[config.mk]
export PLATFORM = asap7
export DESIGN_NAME = load_store_unit
export DESIGN_NICKNAME = d
export VERILOG_FILES = /design/src/rtl/load_store_unit.sv
export SDC_FILE = /design/constraint.sdc
export NUM_CORES = 1
export LEC_CHECK = 0
export BUFFER_PORTS_ARGS = -buffer_cell BUFx2_ASAP7_75t_R
export CORE_AREA = 1 1 26.9 19.4
export CORNER = TC
export DETAILED_ROUTE_END_ITERATION = 16
export DIE_AREA = 0 0 27.9 20.4
export GPL_TIMING_DRIVEN = 0
export HOLD_SLACK_MARGIN = 10.0
export PLACE_DENSITY_LB_ADDON = 0.08
export SYNTH_ARGS = -nofsm -noshare
export SYNTH_HDL_FRONTEND = slang
export SYNTH_SLANG_ARGS = --single-unit
[constraint.sdc]
# times in ps, capacitances in fF
create_clock -name clock_i -period 1130 [get_ports clock_i]
set_input_delay 169.5 -clock clock_i [delete_from_list [all_inputs] [get_ports clock_i]]
set_output_delay 169.5 -clock clock_i [all_outputs]
set_load 5 [all_outputs]
[src/rtl/load_store_unit.sv]
// load_store_unit: in-order load/store queue that serialises dual-lane dispatch onto one data-memory port
// Ports: clock_i / reset_i (async, active-low); lane A/B dispatch (enable, writeback flag/register,
//   opcode, address operand, store data); stall_o back-pressure to dispatch; memReq_o/memWe_o/
//   memAddr_o/memWdata_o request held until memAck_i, with load data on memRdata_i;
//   wbEnable_o/wbAddress_o/wbData_o load writeback; illegal_o bad-opcode pulse; overflow_o sticky drop flag.
module load_store_unit #(
  parameter int         QUEUE_DEPTH  = 4,
  parameter logic [6:0] LOAD_OPCODE  = 7'h20,
  parameter logic [6:0] STORE_OPCODE = 7'h21
) (
  input  logic        clock_i,
  input  logic        reset_i,
  input  logic        lsEnableA_i,
  input  logic        lsEnableB_i,
  input  logic        isWbLSA_i,
  input  logic        isWbLSB_i,
  input  logic [4:0]  lsWbAddressA_i,
  input  logic [4:0]  lsWbAddressB_i,
  input  logic [6:0]  lsOpCodeA_i,
  input  logic [6:0]  lsOpCodeB_i,
  input  logic [15:0] lsPoperandA_i,
  input  logic [15:0] lsPoperandB_i,
  input  logic [15:0] lsSoperandA_i,
  input  logic [15:0] lsSoperandB_i,
  output logic        stall_o,
  output logic        memReq_o,
  output logic        memWe_o,
  output logic [15:0] memAddr_o,
  output logic [15:0] memWdata_o,
  input  logic        memAck_i,
  input  logic [15:0] memRdata_i,
  output logic        wbEnable_o,
  output logic [4:0]  wbAddress_o,
  output logic [15:0] wbData_o,
  output logic        illegal_o,
  output logic        overflow_o
);
  localparam int PW = $clog2(QUEUE_DEPTH);
  localparam int CW = PW + 1;
  localparam logic [CW-1:0] DEPTH = CW'(QUEUE_DEPTH);

  typedef enum logic {IDLE, BUSY} state_t;
  typedef struct packed {
    logic        st;
    logic        wb;
    logic [4:0]  wa;
    logic [15:0] addr;
    logic [15:0] wd;
  } entry_t;

  entry_t        r_mem [QUEUE_DEPTH];
  logic [PW-1:0] r_wr_ptr, r_rd_ptr;
  logic [CW-1:0] r_count;
  state_t        r_state, w_state_next;
  logic          r_req, r_we, r_cur_wb, r_wb_en, r_illegal, r_overflow;
  logic [15:0]   r_addr, r_wdata, r_wb_data;
  logic [4:0]    r_cur_wa, r_wb_addr;

  logic          w_ls_a, w_ls_b, w_ok_a, w_ok_b, w_acc_a, w_acc_b, w_pop, w_done;
  logic [CW-1:0] w_space;
  entry_t        w_ent_a, w_ent_b, w_head;

  assign w_ls_a  = lsOpCodeA_i == LOAD_OPCODE || lsOpCodeA_i == STORE_OPCODE;
  assign w_ls_b  = lsOpCodeB_i == LOAD_OPCODE || lsOpCodeB_i == STORE_OPCODE;
  assign w_ok_a  = lsEnableA_i && w_ls_a;
  assign w_ok_b  = lsEnableB_i && w_ls_b;
  assign w_ent_a = '{lsOpCodeA_i == STORE_OPCODE, isWbLSA_i, lsWbAddressA_i, lsPoperandA_i, lsSoperandA_i};
  assign w_ent_b = '{lsOpCodeB_i == STORE_OPCODE, isWbLSB_i, lsWbAddressB_i, lsPoperandB_i, lsSoperandB_i};
  assign w_head  = r_mem[r_rd_ptr];

  // A slot freed by this cycle's pop is reusable in the same cycle; A wins the last slot.
  assign w_space = DEPTH - r_count + CW'(w_pop);
  assign w_acc_a = w_ok_a && w_space != '0;
  assign w_acc_b = w_ok_b && w_space > CW'(w_acc_a);

  assign stall_o = (DEPTH - r_count) < CW'(2);

  // Pops only look at entries present before this edge, so a new entry is never bypassed.
  always_comb begin
    w_done       = r_state == BUSY && memAck_i;
    w_pop        = (r_state == IDLE || w_done) && r_count != '0;
    w_state_next = w_pop ? BUSY : (w_done ? IDLE : r_state);
  end

  always_ff @(posedge clock_i) begin
    if (w_acc_a) r_mem[r_wr_ptr] <= w_ent_a;
    if (w_acc_b) r_mem[r_wr_ptr + PW'(w_acc_a)] <= w_ent_b;
  end

  always_ff @(posedge clock_i or negedge reset_i) begin
    if (!reset_i) begin
      r_state    <= IDLE;
      r_wr_ptr   <= '0;
      r_rd_ptr   <= '0;
      r_count    <= '0;
      r_req      <= 1'b0;
      r_we       <= 1'b0;
      r_addr     <= '0;
      r_wdata    <= '0;
      r_cur_wb   <= 1'b0;
      r_cur_wa   <= '0;
      r_wb_en    <= 1'b0;
      r_wb_addr  <= '0;
      r_wb_data  <= '0;
      r_illegal  <= 1'b0;
      r_overflow <= 1'b0;
    end else begin
      r_state    <= w_state_next;
      r_wr_ptr   <= r_wr_ptr + PW'(w_acc_a) + PW'(w_acc_b);
      r_rd_ptr   <= r_rd_ptr + PW'(w_pop);
      r_count    <= r_count + CW'(w_acc_a) + CW'(w_acc_b) - CW'(w_pop);
      r_illegal  <= (lsEnableA_i && !w_ls_a) || (lsEnableB_i && !w_ls_b);
      r_overflow <= r_overflow || (w_ok_a && !w_acc_a) || (w_ok_b && !w_acc_b);
      r_wb_en    <= w_done && !r_we && r_cur_wb;
      if (w_done && !r_we) begin
        r_wb_addr <= r_cur_wa;
        r_wb_data <= memRdata_i;
      end
      if (w_pop) begin
        r_req    <= 1'b1;
        r_we     <= w_head.st;
        r_addr   <= w_head.addr;
        r_wdata  <= w_head.wd;
        r_cur_wb <= w_head.wb;
        r_cur_wa <= w_head.wa;
      end else if (w_done) begin
        r_req <= 1'b0;
      end
    end
  end

  assign memReq_o    = r_req;
  assign memWe_o     = r_we;
  assign memAddr_o   = r_addr;
  assign memWdata_o  = r_wdata;
  assign wbEnable_o  = r_wb_en;
  assign wbAddress_o = r_wb_addr;
  assign wbData_o    = r_wb_data;
  assign illegal_o   = r_illegal;
  assign overflow_o  = r_overflow;
endmodule

[asap7_excerpts/config.mk]
# Some lines of asap7/config.mk
# A value set with ?= is a default, which the design's own settings replace.
export DONT_USE_CELLS          = *x1p*_ASAP7* *xp*_ASAP7*
export DONT_USE_CELLS          += SDF* ICG*
export PLACE_DENSITY ?= 0.60
export MIN_ROUTING_LAYER       ?= M2
export MIN_CLK_ROUTING_LAYER   ?= M4
export MAX_ROUTING_LAYER       ?= M7
[asap7_excerpts/tech.lef]
# Some lines of asap7/lef/asap7_tech_1x_201209.lef
LAYER M1
  TYPE ROUTING ;
  DIRECTION VERTICAL ;
  PITCH 0.036 ;
  WIDTH 0.018 ;
END M1
LAYER M2
  TYPE ROUTING ;
  DIRECTION HORIZONTAL ;
  WIDTH 0.018 ;
  PITCH 0.045 0.036 ;
END M2
LAYER M3
  TYPE ROUTING ;
  DIRECTION VERTICAL ;
  PITCH 0.036 ;
  WIDTH 0.018 ;
END M3
LAYER M4
  TYPE ROUTING ;
  DIRECTION HORIZONTAL ;
  PITCH 0.048 ;
  WIDTH 0.024 ;
END M4
LAYER M5
  TYPE ROUTING ;
  DIRECTION VERTICAL ;
  PITCH 0.048 ;
  WIDTH 0.024 ;
END M5
LAYER M6
  TYPE ROUTING ;
  DIRECTION HORIZONTAL ;
  PITCH 0.064 ;
  WIDTH 0.032 ;
END M6
LAYER M7
  TYPE ROUTING ;
  DIRECTION VERTICAL ;
  PITCH 0.064 ;
  WIDTH 0.032 ;
  TYPE ROUTING ;
  DIRECTION VERTICAL ;
END M7
# Some lines of asap7/lef/asap7sc7p5t_28_R_1x_220121a.lef
SITE asap7sc7p5t
  CLASS CORE ;
  SIZE 0.054 BY 0.270 ;
END asap7sc7p5t
[asap7_excerpts/setRC.tcl]
# Some lines of asap7/setRC.tcl
# Resistance in kohm and capacitance in fF, per um of wire. Final timing uses extracted values instead.
set_layer_rc -layer M2 -resistance 4.62311E-02 -capacitance 1.84542E-01
set_layer_rc -layer M3 -resistance 3.63251E-02 -capacitance 1.53955E-01
set_layer_rc -layer M4 -resistance 2.03083E-02 -capacitance 1.89434E-01
set_layer_rc -layer M5 -resistance 1.93005E-02 -capacitance 1.71593E-01
set_layer_rc -layer M6 -resistance 1.18619E-02 -capacitance 1.76146E-01
set_layer_rc -layer M7 -resistance 1.25311E-02 -capacitance 1.47030E-01
set_wire_rc -signal -resistance 3.23151E-02 -capacitance 1.73323E-01
set_wire_rc -clock -resistance 5.13971E-02 -capacitance 1.44549E-01
[asap7_excerpts/cells.lib]
/* Excerpt of the cell library that the flow read, with its values unchanged. It holds, for a
   selection of cell families, the type with the most total area after synthesis (run 1). It also
   covers part of the worst setup path after synthesis (run 1). Delay tables are given for some arcs
   of that path, cut to the rows and columns near its slews and loads. Of an arc's conditions, only
   those that set its delay on the path are kept. The other tables are samples, cut to their first
   index points. Units and nominal conditions, the same in each file, are given once. Other cells,
   attributes and tables are omitted. */
/* asap7/lib/NLDM/asap7sc7p5t_AO_RVT_TT_nldm_211120.lib.gz */
library (asap7sc7p5t_AO_RVT_TT_nldm_211120) {
  delay_model : table_lookup;
  capacitive_load_unit (1,ff);
  leakage_power_unit : "1pW";
  time_unit : "1ps";
  voltage_unit : "1V";
  nom_temperature : 25;
  nom_voltage : 0.7;
  operating_conditions (PVT_0P7V_25C) {
    process : 1;
    temperature : 25;
    voltage : 0.7;
  }
  lu_table_template (delay_template_7x7_x1) {
    variable_1 : input_net_transition;
    variable_2 : total_output_net_capacitance;
  }
  cell (AO21x1_ASAP7_75t_R) {
    area : 0.08748;
    leakage_power () {
      value : 121.333;
    }
    pin (Y) {
      direction : output;
      function : "(A1 * A2) + (B)";
      timing () {
        related_pin : "B";
        timing_sense : positive_unate;
        timing_type : combinational;
        when : "(!A1 * A2)";
        cell_rise (delay_template_7x7_x1) {
          index_1 ("10, 20, 40");
          index_2 ("0.72, 1.44");
          values ( \
            "15.5146, 18.6053", \
            "18.483, 21.5831", \
            "22.6296, 25.7789" \
          );
        }
      }
    }
    pin (A1) {
      direction : input;
      capacitance : 0.556025;
      rise_capacitance : 0.556025;
      fall_capacitance : 0.547479;
    }
    pin (A2) {
      direction : input;
      capacitance : 0.57002;
      rise_capacitance : 0.57002;
      fall_capacitance : 0.56961;
    }
    pin (B) {
      direction : input;
      capacitance : 0.570737;
      rise_capacitance : 0.56451;
      fall_capacitance : 0.570737;
    }
  }
}
/* asap7/lib/NLDM/asap7sc7p5t_INVBUF_RVT_TT_nldm_220122.lib.gz */
library (asap7sc7p5t_INVBUF_RVT_TT_nldm_211120) {
  lu_table_template (delay_template_7x7_x1) {
    variable_1 : input_net_transition;
    variable_2 : total_output_net_capacitance;
  }
  cell (BUFx3_ASAP7_75t_R) {
    area : 0.08748;
    pin (Y) {
      direction : output;
      function : "A";
      timing () {
        related_pin : "A";
        timing_sense : positive_unate;
        timing_type : combinational;
        cell_fall (delay_template_7x7_x1) {
          index_1 ("10, 20, 40, 80");
          index_2 ("5.76, 11.52");
          values ( \
            "24.3236, 30.9962", \
            "27.9728, 34.4761", \
            "34.4179, 41.1153", \
            "43.3931, 50.3196" \
          );
        }
      }
    }
    pin (A) {
      direction : input;
      capacitance : 0.62959;
      rise_capacitance : 0.62959;
      fall_capacitance : 0.629566;
    }
  }
  cell (INVx1_ASAP7_75t_R) {
    area : 0.04374;
    leakage_power () {
      value : 51.1588;
    }
    pin (Y) {
      direction : output;
      function : "!A";
    }
    pin (A) {
      direction : input;
      capacitance : 0.619928;
      rise_capacitance : 0.619928;
      fall_capacitance : 0.619647;
    }
  }
}
/* asap7/lib/NLDM/asap7sc7p5t_OA_RVT_TT_nldm_211120.lib.gz */
library (asap7sc7p5t_OA_RVT_TT_nldm_211120) {
  lu_table_template (delay_template_7x7_x1) {
    variable_1 : input_net_transition;
    variable_2 : total_output_net_capacitance;
  }
  cell (OA211x2_ASAP7_75t_R) {
    area : 0.11664;
    leakage_power () {
      value : 158.446;
    }
    pin (Y) {
      direction : output;
      function : "(A1 * B * C) + (A2 * B * C)";
    }
    pin (A1) {
      direction : input;
      capacitance : 0.488092;
      rise_capacitance : 0.483123;
      fall_capacitance : 0.488092;
    }
    pin (A2) {
      direction : input;
      capacitance : 0.516908;
      rise_capacitance : 0.516651;
      fall_capacitance : 0.516908;
    }
    pin (B) {
      direction : input;
      capacitance : 0.393812;
      rise_capacitance : 0.393812;
      fall_capacitance : 0.387549;
    }
    pin (C) {
      direction : input;
      capacitance : 0.404454;
      rise_capacitance : 0.404454;
      fall_capacitance : 0.395856;
    }
  }
  cell (OAI21x1_ASAP7_75t_R) {
    area : 0.11664;
    pin (Y) {
      direction : output;
      function : "(!A1 * !A2) + (!B)";
      timing () {
        related_pin : "B";
        timing_sense : negative_unate;
        timing_type : combinational;
        when : "(!A1 * A2)";
        cell_fall (delay_template_7x7_x1) {
          index_1 ("20, 40, 80");
          index_2 ("2.88, 5.76, 11.52");
          values ( \
            "19.373, 27.5656, 44.0847", \
            "25.0625, 34.3845, 50.7779", \
            "32.9824, 45.1841, 64.108" \
          );
        }
      }
    }
    pin (A1) {
      direction : input;
      capacitance : 1.1124;
      rise_capacitance : 1.1124;
      fall_capacitance : 1.09705;
    }
    pin (A2) {
      direction : input;
      capacitance : 0.952497;
      rise_capacitance : 0.952497;
      fall_capacitance : 0.952422;
    }
    pin (B) {
      direction : input;
      capacitance : 1.25069;
      rise_capacitance : 1.24855;
      fall_capacitance : 1.25069;
    }
  }
}
/* asap7/lib/NLDM/asap7sc7p5t_SEQ_RVT_TT_nldm_220123.lib */
library (asap7sc7p5t_SEQ_RVT_TT_nldm_220123) {
  power_lut_template (passive_power_template_7x1) {
    variable_1 : input_transition_time;
  }
  cell (DFFHQNx1_ASAP7_75t_R) {
    area : 0.2916;
    leakage_power () {
      value : 229.737;
    }
    pin (QN) {
      direction : output;
      function : "IQN";
    }
    pin (CLK) {
      direction : input;
      capacitance : 0.474736;
      rise_capacitance : 0.474467;
      fall_capacitance : 0.474736;
      internal_power () {
        when : "(!D * !QN)";
        fall_power (passive_power_template_7x1) {
          index_1 ("5, 10");
          values ( \
            "0.573837, 0.570405" \
          );
        }
      }
    }
    pin (D) {
      direction : input;
      capacitance : 0.558822;
      rise_capacitance : 0.558822;
      fall_capacitance : 0.555706;
    }
    ff (IQN,IQNN) {
      clocked_on : "CLK";
      next_state : "!D";
    }
  }
}
/* asap7/lib/NLDM/asap7sc7p5t_SIMPLE_RVT_TT_nldm_211120.lib.gz */
library (asap7sc7p5t_SIMPLE_RVT_TT_nldm_211120) {
  lu_table_template (delay_template_7x7_x1) {
    variable_1 : input_net_transition;
    variable_2 : total_output_net_capacitance;
  }
  cell (NAND2x1_ASAP7_75t_R) {
    area : 0.08748;
    leakage_power () {
      value : 91.2355;
    }
    pin (Y) {
      direction : output;
      function : "(!A) + (!B)";
    }
    pin (A) {
      direction : input;
      capacitance : 0.990183;
      rise_capacitance : 0.990183;
      fall_capacitance : 0.953971;
    }
    pin (B) {
      direction : input;
      capacitance : 0.990331;
      rise_capacitance : 0.988843;
      fall_capacitance : 0.990331;
    }
  }
  cell (NOR2x1_ASAP7_75t_R) {
    area : 0.08748;
    pin (Y) {
      direction : output;
      function : "(!A * !B)";
      timing () {
        related_pin : "A";
        timing_sense : negative_unate;
        timing_type : combinational;
        cell_rise (delay_template_7x7_x1) {
          index_1 ("5, 10");
          index_2 ("0.72, 1.44");
          values ( \
            "9.49606, 12.3667", \
            "11.0345, 13.9278" \
          );
        }
      }
    }
    pin (A) {
      direction : input;
      capacitance : 1.00136;
      rise_capacitance : 0.963743;
      fall_capacitance : 1.00136;
    }
    pin (B) {
      direction : input;
      capacitance : 1.01718;
      rise_capacitance : 1.01718;
      fall_capacitance : 1.01471;
    }
  }
  cell (XNOR2x2_ASAP7_75t_R) {
    area : 0.16038;
    pin (Y) {
      direction : output;
      function : "(A * B) + (!A * !B)";
      timing () {
        related_pin : "B";
        timing_sense : negative_unate;
        timing_type : combinational;
        when : "!A";
        cell_fall (delay_template_7x7_x1) {
          index_1 ("5, 10, 20");
          index_2 ("1.44, 2.88");
          values ( \
            "34.1295, 37.7838", \
            "35.6131, 39.2336", \
            "38.2382, 41.883" \
          );
        }
      }
    }
    pin (A) {
      direction : input;
      capacitance : 0.972655;
      rise_capacitance : 0.968393;
      fall_capacitance : 0.972655;
    }
    pin (B) {
      direction : input;
      capacitance : 0.940348;
      rise_capacitance : 0.940348;
      fall_capacitance : 0.83577;
    }
  }
}
# Yosys cells after proc, flatten, opt, wreduce, memory -nomap -nowiden
# Memory sizes are Yosys's and may differ from the RTL's. A register that Yosys moved wholly into a read port is not among the register bits.
# Index checks and enable logic that the tools add are counted.
[totals]
inputBits = 111
mem_count = 1
elab_cells = 58
mem_bits_rw = 156
output_inout_bits = 59
register_bits = 32
[classes]
add_sub_neg = 8
n_eq_ne = 4
bitwise_logic = 1
mux = 6
reduce_logical = 27
n_lt_le_gt_ge = 2
[memory_table]
columns = ["memory", "words", "word_bits", "read_ports", "rd_ports_with_merged_regs", "write_ports", "line_no", "text"]
rows = [
  ["r_mem", 4, 39, 1, 1, 2, "51", "entry_t r_mem [QUEUE_DEPTH];"],
]
[op_table]
columns = ["cell", "count"]
rows = [
  ["== test 7 x 6 -> 1 bit, second input constant", 4],
  ["logical AND 1 bit", 12],
  ["adder 3 x 1 -> 3 bit", 3],
  ["adder 2 x 1 -> 2 bit", 3],
  ["logical NOT 1 bit", 6],
  ["logical OR 1 bit", 6],
  ["two-way mux 1 bit", 6],
  ["nonzero test 3 bit", 2],
  ["greater-than comparator 3 x 1 -> 1 bit", 1],
  ["less-than comparator 3 x 2 -> 1 bit, second input constant", 1],
  ["subtractor 3 x 1 -> 3 bit", 1],
  ["subtractor 3 bit, first input constant", 1],
  ["nonzero test 2 bit", 1],
  ["NOT 1 bit", 1],
]

# Logic depth before layout (Yosys ltp)
# Gate-level depths: netlist (run 1).
[logic_depth]
word_depth = 11
depth_mapped = 11
depth_no_buf = 9

# Worst setup path after synthesis (run 1)
# No wires, ideal clock.
[synth_timing]
kind = "input-to-reg"
start = "input port lsOpCodeA_i[6]"
end = "register r_count[2]"
setup_ps = 8.7
stages = 11
arrival_ps = 487.2
t_required_ps = 1121.3
slack_ps = 634.1
n_path_buf = 2
path_cell_list = "NOR2x1 AND5x1 BUFx3 OAI21x1 NAND2x2 INVx2 BUFx3 FAx1 AND4x1 AO21x1 XNOR2x2"
[synth_between]
elab_chain_cells = 8
elab_cells_between_ends = 10
classes_between = "3 x add/sub; 1 x order compare; 2 x eq/ne; 4 x reduce/logical"
[synth_lines]
columns = ["item", "line_no", "text"]
rows = [
  ["start, declared", "19", "input logic [6:0] lsOpCodeA_i,"],
  ["== test 7 x 6 -> 1 bit", "63", "assign w_ls_a = lsOpCodeA_i == LOAD_OPCODE || lsOpCodeA_i == STORE_OPCODE;"],
  ["logical OR 1 bit *", "63", ""],
  ["logical AND 1 bit *", "65", "assign w_ok_a = lsEnableA_i && w_ls_a;"],
  ["logical AND 1 bit *", "73", "assign w_acc_a = w_ok_a && w_space != '0;"],
  ["greater-than comparator 3 x 1 -> 1 bit", "74", "assign w_acc_b = w_ok_b && w_space > CW'(w_acc_a);"],
  ["logical AND 1 bit", "74", ""],
  ["adder 3 x 1 -> 3 bit *", "111", "r_count <= r_count + CW'(w_acc_a) + CW'(w_acc_b) - CW'(w_pop);"],
  ["subtractor 3 x 1 -> 3 bit *", "111", ""],
  ["end signal, assigned", "111", ""],
  ["end, declared", "53", "logic [CW-1:0] r_count;"],
]
# Mark *: on every way between the ends. The rest lies on a longest branch, timed or not.
# A chain may end at the register's enable or synchronous reset.

# Cells and area after synthesis (run 1), for the excerpt's cell types
[synth_cells_by_type]
columns = ["cell", "count", "total_area_um2"]
rows = [
  ["DFFHQNx1", 156, 45.490],
  ["AO21x1", 156, 13.647],
  ["NAND2x1", 124, 10.848],
  ["OA211x2", 79, 9.215],
  ["INVx1", 187, 8.179],
  ["XNOR2x2", 7, 1.123],
  ["NOR2x1", 8, 0.700],
  ["BUFx3", 6, 0.525],
  ["OAI21x1", 1, 0.117],
  ["other types (30)", 525, 72.638],
  ["all cells", 1249, 162.480],
]

# Cell delays on the worst setup path before layout (run 1)
# No wires, ideal clock.
[synth_path_start]
kind = "input-to-reg"
port_arrival_ps = 169.5
[synth_path_arcs]
columns = ["cell", "pins", "edges", "input_slew_ps", "fanout", "output_load_fF", "cell_delay_ps"]
rows = [
  ["NOR2x1", "A -> Y", "fall -> rise", 0.0, 2, 1.07, 9.4],
  ["AND5x1", "E -> Y", "rise -> rise", 13.6, 2, 1.18, 43.5],
  ["BUFx3", "A -> Y", "rise -> rise", 20.6, 10, 8.16, 30.4],
  ["OAI21x1", "B -> Y", "rise -> fall", 28.0, 6, 5.13, 28.4],
  ["NAND2x2", "A -> Y", "fall -> rise", 39.0, 3, 3.80, 27.1],
  ["INVx2", "A -> Y", "rise -> fall", 29.7, 9, 5.24, 20.0],
  ["BUFx3", "A -> Y", "fall -> fall", 23.4, 10, 5.89, 29.2],
  ["FAx1", "B -> CON", "fall -> rise", 18.0, 3, 2.54, 39.2],
  ["AND4x1", "B -> Y", "rise -> rise", 64.9, 1, 0.56, 38.7],
  ["AO21x1", "B -> Y", "rise -> rise", 14.3, 1, 0.94, 17.7],
  ["XNOR2x2", "B -> Y", "rise -> fall", 13.0, 1, 0.56, 34.2],
]
[synth_path_end]
arrival_ps = 487.2
t_required_ps = 1121.3
slack_ps = 634.1

==> Implementation_results.wiki, run 1 <==
{| class="wikitable"
! Metric !! Value
|-
| Clock tree from TritonCTS || done
|-
| Share of cells above drive strength 1 || 0.367
|-
| Die height || roughly 20 um
|-
| Net count reported at finish || 1619
|-
| CP Max Fanout || 10
|-
| Via count of the first global-routing pass || 11400
|-
| Post-synth ARST share || 0.313
|-
| Timing-limited maximum frequency || roughly 2000 MHz
|-
| Max-cap violations || 0
|-
| Setup repair after global routing missed its margin || no
|-
| Post-route setup TNS || 0 ps
|-
| Aggregate global routing overflow || 0
|-
| Most used DFF post-synth || DFFHQNx1_ASAP7_75t_R
|-
| Post-CTS Repair Setup Buffers || 0
|-
| DRT antenna net count || 0
|-
| Half-perimeter wire length of the detailed placement result || 3660 um
|-
| Netlist area before placement || 162 um^2
|-
| # rows || 67
|-
| Core Area || about 470 um^2
|-
| Setup slack of the critical path after layout || 634 ps
|-
| Synthesized-area fraction occupied by and/or/nand/nor cells || 0.147
|-
| Top delay family on crit path || buffers and inverters
|-
| Largest family of logic cells by synthesized area || compound AO/OA/AOI/OAI gates
|-
| Hold Crit Class || flip-flop to flip-flop
|-
| Root cell of the clock tree || BUFx8_ASAP7_75t_R
|-
| Mean area per synthesized cell || 0.130 um^2
|-
| Cells after synthesis || 1249
|-
| Hold WS || 56.9 ps
|-
| Number of setup violations in the final report || 0
|-
| Number of failing hold endpoints at the final stage || 0
|-
| Relative slew slack || 0.553
|-
| TritonCTS Buffers || 15
|-
| Setup Skew || 7.48 ps
|-
| Cell area after layout || 189 um^2
|-
| DRT Pass-1 Iters || 4
|-
| Cells along the critical path || BUFx2, NOR2x1, AND5x1, BUFx3, OAI21x1, NAND2x2, FAx1, NAND2x1, BUFx2, BUFx2, OA21x2
|-
| Residual DRC count || 0
|-
| Overall routed net length || 5170 um
|-
| Hold-fix buffers at CTS || 0
|-
| Run status || finished, final reports clean
|-
| Crit path required time || around 1200 ps
|-
| Gpl congestion || 0.570
|-
| DR vias/cell || 7.72
|-
| Xor/xnor share of the synthesized area || 0.00790
|-
| Synthesized-area fraction occupied by adder cells || 0.00332
|-
| Standby leakage power || 0.168 uW
|-
| Yosys warning total || 1
|-
| Pwr per Cell Area || approximately 5500 nW/um^2
|-
| Slew at the pin closest to its max-slew limit || roughly 140 ps
|-
| Clock transition at the registers of the reported paths || about 17 ps
|-
| Proportion of synthesized chip area in sequential cells || 0.446
|-
| Vias after detailed routing || approximately 13000
|-
| Largest incremental delay on the critical path || around 52 ps
|-
| Post-synthesis sequential element count || 227
|-
| Startpoint type of the worst setup path || input pin
|-
| Largest net degree at the start of global routing || 38
|-
| Number of clock sinks || 227
|-
| Overall die area || 569 um^2
|-
| Time the final worst path needs with I/O delays and setup || 496 ps
|-
| Critical path capture point type || flip-flop
|-
| First DRT Iteration DRCs || 273
|-
| Synth-to-layout area growth || 16.4%
|-
| Resized cells post-CTS || 0
|-
| Quantity of I/O buffers inserted on ports || 169
|-
| Clk buf depth || 3
|-
| Layout fillers || approximately 2600
|-
| Worst slack after detailed placement || 552 ps
|-
| Number of antenna cells inserted || 0
|-
| Fraction of the mapped netlist area in compound gates || 0.297
|-
| Start-to-end type of the worst setup path || input pin to flip-flop
|-
| Count of pins over their slew limit || 0
|-
| Worst-path cell with the longest stage delay || BUFx2_ASAP7_75t_R
|-
| GRT Overall Usage || 0.107
|-
| IO Count || 170
|-
| Largest voltage drop on the vdd net || between 1 and 1.5 mV
|-
| Final cycle utilization of the critical path || 0.439
|-
| H-tree depth || 1
|-
| Register cell area after layout || 72.4 um^2
|-
| Most frequent cell on the critical path || BUFx2_ASAP7_75t_R
|-
| Total placed instance area || 183 um^2
|-
| Unique masters post-synth || 39
|-
| Die Span X || 27.9 um
|-
| Worst EP arrival || 563 ps
|-
| First-pass GRT wire length || 7220 um
|-
| Average routed wire per standard cell || 3.07 um
|-
| Initial core utilization || 0.347
|-
| Clock insertion delay at the later pin of the skew report || ~84 ps
|-
| Area taken by multi-input logic gates || 73.9 um^2
|-
| Combined buffer and inverter count along the critical path || 4
|}
## Yosys cell counts (3+ instances only)
| cell | n | area, um^2 |
|---|---|---|
| INVx1_ASAP7_75t_R | 187 | 8.18 |
| AO21x1_ASAP7_75t_R | 156 | 13.6 |
| DFFHQNx1_ASAP7_75t_R | 156 | 45.5 |
| NAND2x1_ASAP7_75t_R | 124 | 10.8 |
| BUFx2_ASAP7_75t_R | 86 | 6.27 |
| OA21x2_ASAP7_75t_R | 85 | 8.68 |
| OA211x2_ASAP7_75t_R | 79 | 9.21 |
| DFFASRHQNx1_ASAP7_75t_R | 71 | 26.9 |
| AO32x1_ASAP7_75t_R | 62 | 7.23 |
| AND2x2_ASAP7_75t_R | 60 | 5.25 |
| AND4x1_ASAP7_75t_R | 45 | 4.59 |
| AOI21x1_ASAP7_75t_R | 40 | 4.67 |
| AO21x2_ASAP7_75t_R | 20 | 2.04 |
| AO22x1_ASAP7_75t_R | 18 | 2.36 |
| NOR2x1_ASAP7_75t_R | 8 | 0.700 |
| XNOR2x2_ASAP7_75t_R | 7 | 1.12 |
| AND3x1_ASAP7_75t_R | 6 | 0.525 |
| BUFx3_ASAP7_75t_R | 6 | 0.525 |
| BUFx6f_ASAP7_75t_R | 4 | 0.583 |
| OR2x2_ASAP7_75t_R | 4 | 0.350 |
| OR3x1_ASAP7_75t_R | 3 | 0.262 |
## power breakdown
group	switching, uW	internal (uW)	total [uW]
sequential	47.0	352	399
clock	90.3	102	192
combinational	255	195	450
## worst reg2reg max path: stages, from the launching register on
cell and delay [ps]:
DFFASRHQNx1_ASAP7_75t_R 84, INVx1_ASAP7_75t_R 30, OR4x1_ASAP7_75t_R 43, BUFx6f_ASAP7_75t_R 24, AND3x2_ASAP7_75t_R 33, NAND2x2_ASAP7_75t_R 25
FAx1_ASAP7_75t_R 34, NAND2x1_ASAP7_75t_R 39, BUFx2_ASAP7_75t_R 52, BUFx2_ASAP7_75t_R 55, OA21x2_ASAP7_75t_R 35
## layout make-up
class | count | area share
Buffer | 99 | 0.0416
Tap cell | 168 | 0.0259
Inverter | 188 | 0.0435
Timing Repair Buffer | 170 | 0.0675
Tie cell | 71 | 0.0164
Clock buffer | 23 | 0.0291
Clock inverter | 2 | 0.00254
Sequential cell | 227 | 0.383
Multi-Input combinational cell | 734 | 0.391
## through the flow
step	total power (uW)	utilization	instances
after global placement	856	0.391	1656
after detailed placement	858	0.392	1657
final	1040	0.404	1682
after global routing	1070	0.404	1682
after floorplan	746	-	1319
after CTS	1050	0.404	1682
## worst paths after layout
path                       depth (start not counted)                      start                         to  slack (ps)
setup / recovery                                  11             lsOpCodeA_i[6]     r_mem[3][37]$_DFFE_PP_         634
hold / removal                                     1  memAddr_o[15]$_DFFE_PN0P_  memAddr_o[15]$_DFFE_PN0P_          57
setup reg to reg                                  10       r_count[1]$_DFF_PN0_     r_mem[1][24]$_DFFE_PP_         663
hold reg to reg                                    1  memAddr_o[15]$_DFFE_PN0P_  memAddr_o[15]$_DFFE_PN0P_          57
max in group asynchronous                          2                    reset_i   memAddr_o[5]$_DFFE_PN0P_         920
min in group asynchronous                          1                    reset_i   wbData_o[10]$_DFFE_PN0P_         100
## cells by family after synthesis
logic type	Yosys count
simple gates	260
other cells	1
fa+ha+maj	3
flops	227
buf+inv	287
xor+xnor	8
compound gates	463
## registers in the layout, indices dropped and copies added, names as in the netlist
register	cells
memWdata_o	16
r_wr_ptr	2
wbData_o	16
r_cur_wa	5
wbAddress_o	5
illegal_o	1
r_mem	156
r_cur_wb	1
r_count	3
memWe_o	1
memReq_o	1
memAddr_o	16
overflow_o	1
wbEnable_o	1
r_rd_ptr	2
## metal layers
metal / wire (um) / global-route usage / share of wire / up-vias
M2: 2260 / 0.277 / 0.44 / 7282
M4: 469 / 0.0279 / 0.091 / 153
M3: 2280 / 0.201 / 0.44 / 852
M6: 0 / 0 / 0 / 0
M7: 0 / 0 / 0 / -
M5: 167 / 0.0195 / 0.032 / 2
M1: - / - / - / 4703
## layout by cell type (no fill, tap or decap), types with 12 or more instances in the layout
master,instances
BUFx2_ASAP7_75t_R,256
BUFx16f_ASAP7_75t_R,12
AND4x1_ASAP7_75t_R,45
AO21x1_ASAP7_75t_R,156
AOI21x1_ASAP7_75t_R,40
AO21x2_ASAP7_75t_R,20
OA21x2_ASAP7_75t_R,85
TIEHIx1_ASAP7_75t_R,71
AO22x1_ASAP7_75t_R,18
AND2x2_ASAP7_75t_R,60
AO32x1_ASAP7_75t_R,62
INVx1_ASAP7_75t_R,188
DFFASRHQNx1_ASAP7_75t_R,71
OA211x2_ASAP7_75t_R,79
NAND2x1_ASAP7_75t_R,124
DFFHQNx1_ASAP7_75t_R,156
No activity file was read; power rests on OpenSTA's default activity.
==> inputs of run 2 (changes only) <==
clock period = 480 ps   (was 1130 ps; I/O delays follow)
==> run 2 against run 1 <==
  * Flip-flop and latch count unchanged
  * Sequential share of layout area fell by 0.097 points
  * Critical path depth is 1 lower
  * Die area unchanged
  * Clock skew is 1.2 ps lower
  * Combinational power grew 140%
  * Utilization up 0.10 points
  * Register-to-register slack worse by 650 ps
  * Wire length hardly changed
  * Largest power group unchanged
==> Implementation_results.wiki, run 2 (same netlist as run 1, synthesis figures left out) <==
{| class="wikitable"
! Metric !! Value
|-
| Gpl congestion || 0.570 (unchanged)
|-
| R2r startpoint || memReq_o$_DFFE_PN0P_
|-
| Setup slack, reg-to-reg || 17 ps (-647 ps)
|-
| Net count reported at finish || 1625 (+0.37%)
|-
| DRT Pass-1 Iters || 4 (unchanged)
|-
| Aggregate global routing overflow || 0 (unchanged)
|-
| Setup repair after global routing missed its margin || no
|-
| Worst Reg-to-Reg Cells || 10 (unchanged)
|-
| Clock network power share || 0.184 (about the same)
|-
| Highest layer used for signal routing || M5
|-
| Die Span X || 27.9 um (unchanged)
|-
| Layout fillers || 2556 (+0.039%)
|-
| Critical path capture point type || flip-flop
|-
| Net Sw Power || 924 uW (+140%)
|-
| Largest net degree at the start of global routing || 38 (unchanged)
|-
| GRT Overall Usage || 0.107 (about the same)
|-
| Share of power burned in registers || 0.382 (about the same)
|-
| Clock transition at the registers of the reported paths || 16 ps (about the same)
|-
| Highest-count cells in the layout ignoring fill and taps || 259 x BUFx2_ASAP7_75t_R, 188 x INVx1_ASAP7_75t_R, 156 x AO21x1_ASAP7_75t_R, 156 x DFFHQNx1_ASAP7_75t_R, 124 x NAND2x1_ASAP7_75t_R
|-
| # rows || 67 (unchanged)
|-
| Worst-path cell with the longest stage delay || DFFASRHQNx1_ASAP7_75t_R
|-
| Cell area after layout || 190 um^2 (+0.25%)
|-
| Vias after detailed routing || 13000 (+0.33%)
|-
| Number of setup violations in the final report || 0 (unchanged)
|-
| Number of antenna cells inserted || 0 (unchanged)
|-
| Average routed wire per standard cell || 3.07 um (-0.28%)
|-
| Total placed instance area || 183 um^2 (unchanged)
|-
| Largest voltage drop on the vdd net || 3.46 mV (+140%)
|-
| First-pass GRT wire length || 7230 um (about the same)
|-
| Clock tree from TritonCTS || done
|-
| DRT antenna net count || 0 (unchanged)
|-
| Logic pwr share || 0.434 (+0.002)
|-
| Crit path required time || 547 ps (-650 ps)
|-
| Pwr per Cell Area || 13000 nW/um^2 (+140%)
|-
| TritonCTS Buffers || 15 (unchanged)
|-
| Setup Skew || 6.27 ps (-1.22 ps)
|-
| Number of failing hold endpoints at the final stage || 0 (unchanged)
|-
| Via count of the first global-routing pass || 11400 (+0.15%)
|-
| Worst setup startpoint || memReq_o$_DFFE_PN0P_
|-
| Hold WS || 17.1 ps (-39.8 ps)
|-
| Final cycle utilization of the critical path || 0.966
|-
| Largest incremental delay on the critical path || 80 ps (+28 ps)
|-
| Die height || 20.4 um (unchanged)
|-
| Total M4 wirelength after detailed routing || 423 um (-9.8%)
|-
| Placed insts || 1657 (unchanged)
|-
| Most common library cell in the layout ignoring fill and taps || BUFx2_ASAP7_75t_R
|-
| Cells along the critical path || OA21x2, OR4x1, BUFx6f, AND3x2, NAND2x2, FAx1, NAND2x1, BUFx2, BUFx2, OA21x2
|-
| Count of pins over their slew limit || 0 (unchanged)
|-
| Hold Crit Class || input pin to asynchronous set/reset pin
|-
| Overall routed net length || 5180 um (about the same)
|-
| Startpoint type of the worst setup path || flip-flop
|-
| Reg with most FFs || r_mem
|-
| Int Power || 1530 uW (+140%)
|-
| Quantity of I/O buffers inserted on ports || 169 (unchanged)
|-
| IO Count || 170 (unchanged)
|-
| Timing-limited maximum frequency || approximately 2200 MHz
|-
| First DRT Iteration DRCs || 263 (-3.7%)
|-
| Initial core utilization || 0.347 (unchanged)
|-
| Final Instance Count excl. Fillers || 1688 (+0.36%)
|-
| Clock insertion delay at the later pin of the skew report || 83 ps (about the same)
|-
| Capture instance of the worst register-to-register path || r_mem[3][24]$_DFFE_PP_
|-
| Share of cells above drive strength 1 || 0.370 (+0.00250)
|-
| Half-perimeter wire length of the detailed placement result || 3660 um (unchanged)
|-
| Start-to-end type of the worst setup path || flip-flop to flip-flop
|-
| Core Area || 468 um^2 (unchanged)
|-
| Number of clock sinks || 227 (unchanged)
|-
| DR vias/cell || 7.72 (about the same)
|-
| Residual DRC count || 0 (unchanged)
|-
| Flip-flop count of the largest register after layout || 156 (unchanged)
|-
| Root cell of the clock tree || BUFx8_ASAP7_75t_R
|-
| Relative slew slack || 0.540 (-0.0125)
|-
| Clk buf depth || 3 (unchanged)
|-
| Sw Ratio || 0.376 (-0.000439)
|-
| Time the final worst path needs with I/O delays and setup || 463 ps
|-
| Worst EP arrival || 531 ps (-33 ps)
|-
| Standby leakage power || 0.168 uW (+0.32%)
|-
| Slew at the pin closest to its max-slew limit || 147 ps (+4.01 ps)
|-
| Resized cells post-CTS || 0 (unchanged)
|-
| Wire length on M2 || 2300 um (+2.0%)
|-
| Overall die area || 569 um^2 (unchanged)
|-
| Synth-to-layout area growth || 16.7%
|-
| H-tree depth || 1 (unchanged)
|-
| Max-cap violations || 0 (unchanged)
|-
| Final core utilization || 0.405 (+0.00103)
|-
| CP Max Fanout || 10 (unchanged)
|-
| M3 WL || 2280 um (+0.26%)
|-
| Run status || finished, final reports clean
|-
| Design Power || 2460 uW (+140%)
|}
==> run 2: worst max-delay path: cells and delay by family, from the launching register on <==
kind / cells / cell delay, ps
AOI/OAI and AO/OA: 2 / 63
adders and majority gates: 1 / 34
buffers and inverters: 3 / 126
DFF: 1 / 80
and+or+nand+nor: 4 / 137
==> run 2: worst max path at each step <==
stage | endpoint | slack, ps
finish | r_mem[3][24]$_DFFE_PP_ | 17
global route | r_mem[1][31]$_DFFE_PP_ | 2
CTS | r_mem[3][35]$_DFFE_PP_ | 23
detailed placement | r_mem[3][37]$_DFFE_PP_ | -0.5
global placement | r_mem[3][37]$_DFFE_PP_ | 0.8
floorplan | r_count[2]$_DFF_PN0_ | 76
==> run 2: power by group through the flow <==
| stage | clock network, uW | logic (uW) | registers, uW |
|---|---|---|---|
| after global routing | 473 | 1110 | 949 |
| after detailed placement | 0 | 1060 | 959 |
| final | 452 | 1070 | 939 |
| after CTS | 458 | 1060 | 942 |
| after global placement | 0 | 1060 | 958 |
| after floorplan | 0 | 811 | 944 |
==> run 2: stage by stage <==
stage	TNS, ps	worst slack [ps]
floorplan	0	76.0
global placement	0	0.770
detailed placement	-0.510	-0.510
CTS	0	22.5
global route	0	2.30
finish	0	16.5
==> run 2: layout make-up <==
type                       count  area [um^2]  share of cell area
clock inverter                 2        0.481             0.00254
sequential                   227         72.4               0.382
timing repair buffer         176         13.3              0.0699
tap                          168         4.90              0.0258
multi-input combinational    734         73.9               0.390
tie                           71         3.11              0.0164
buffer                        99         7.87              0.0415
inverter                     188         8.24              0.0434
clock buffer                  23         5.51              0.0291
==> run 2: timing repair <==
action                                  4_1_cts  5_1_grt
endpoints found under the hold margin        22        0
hold buffers                                  3        0
setup buffers                                 0        3
endpoints found under the setup margin        0        5
==> run 2: metal layers <==
metal / GRT usage / vias to the layer above
M7: 0 / -
M6: 0 / 0
M5: 0.0195 / 0
M4: 0.0278 / 155
M3: 0.201 / 858
M2: 0.277 / 7307
M1: - / 4715
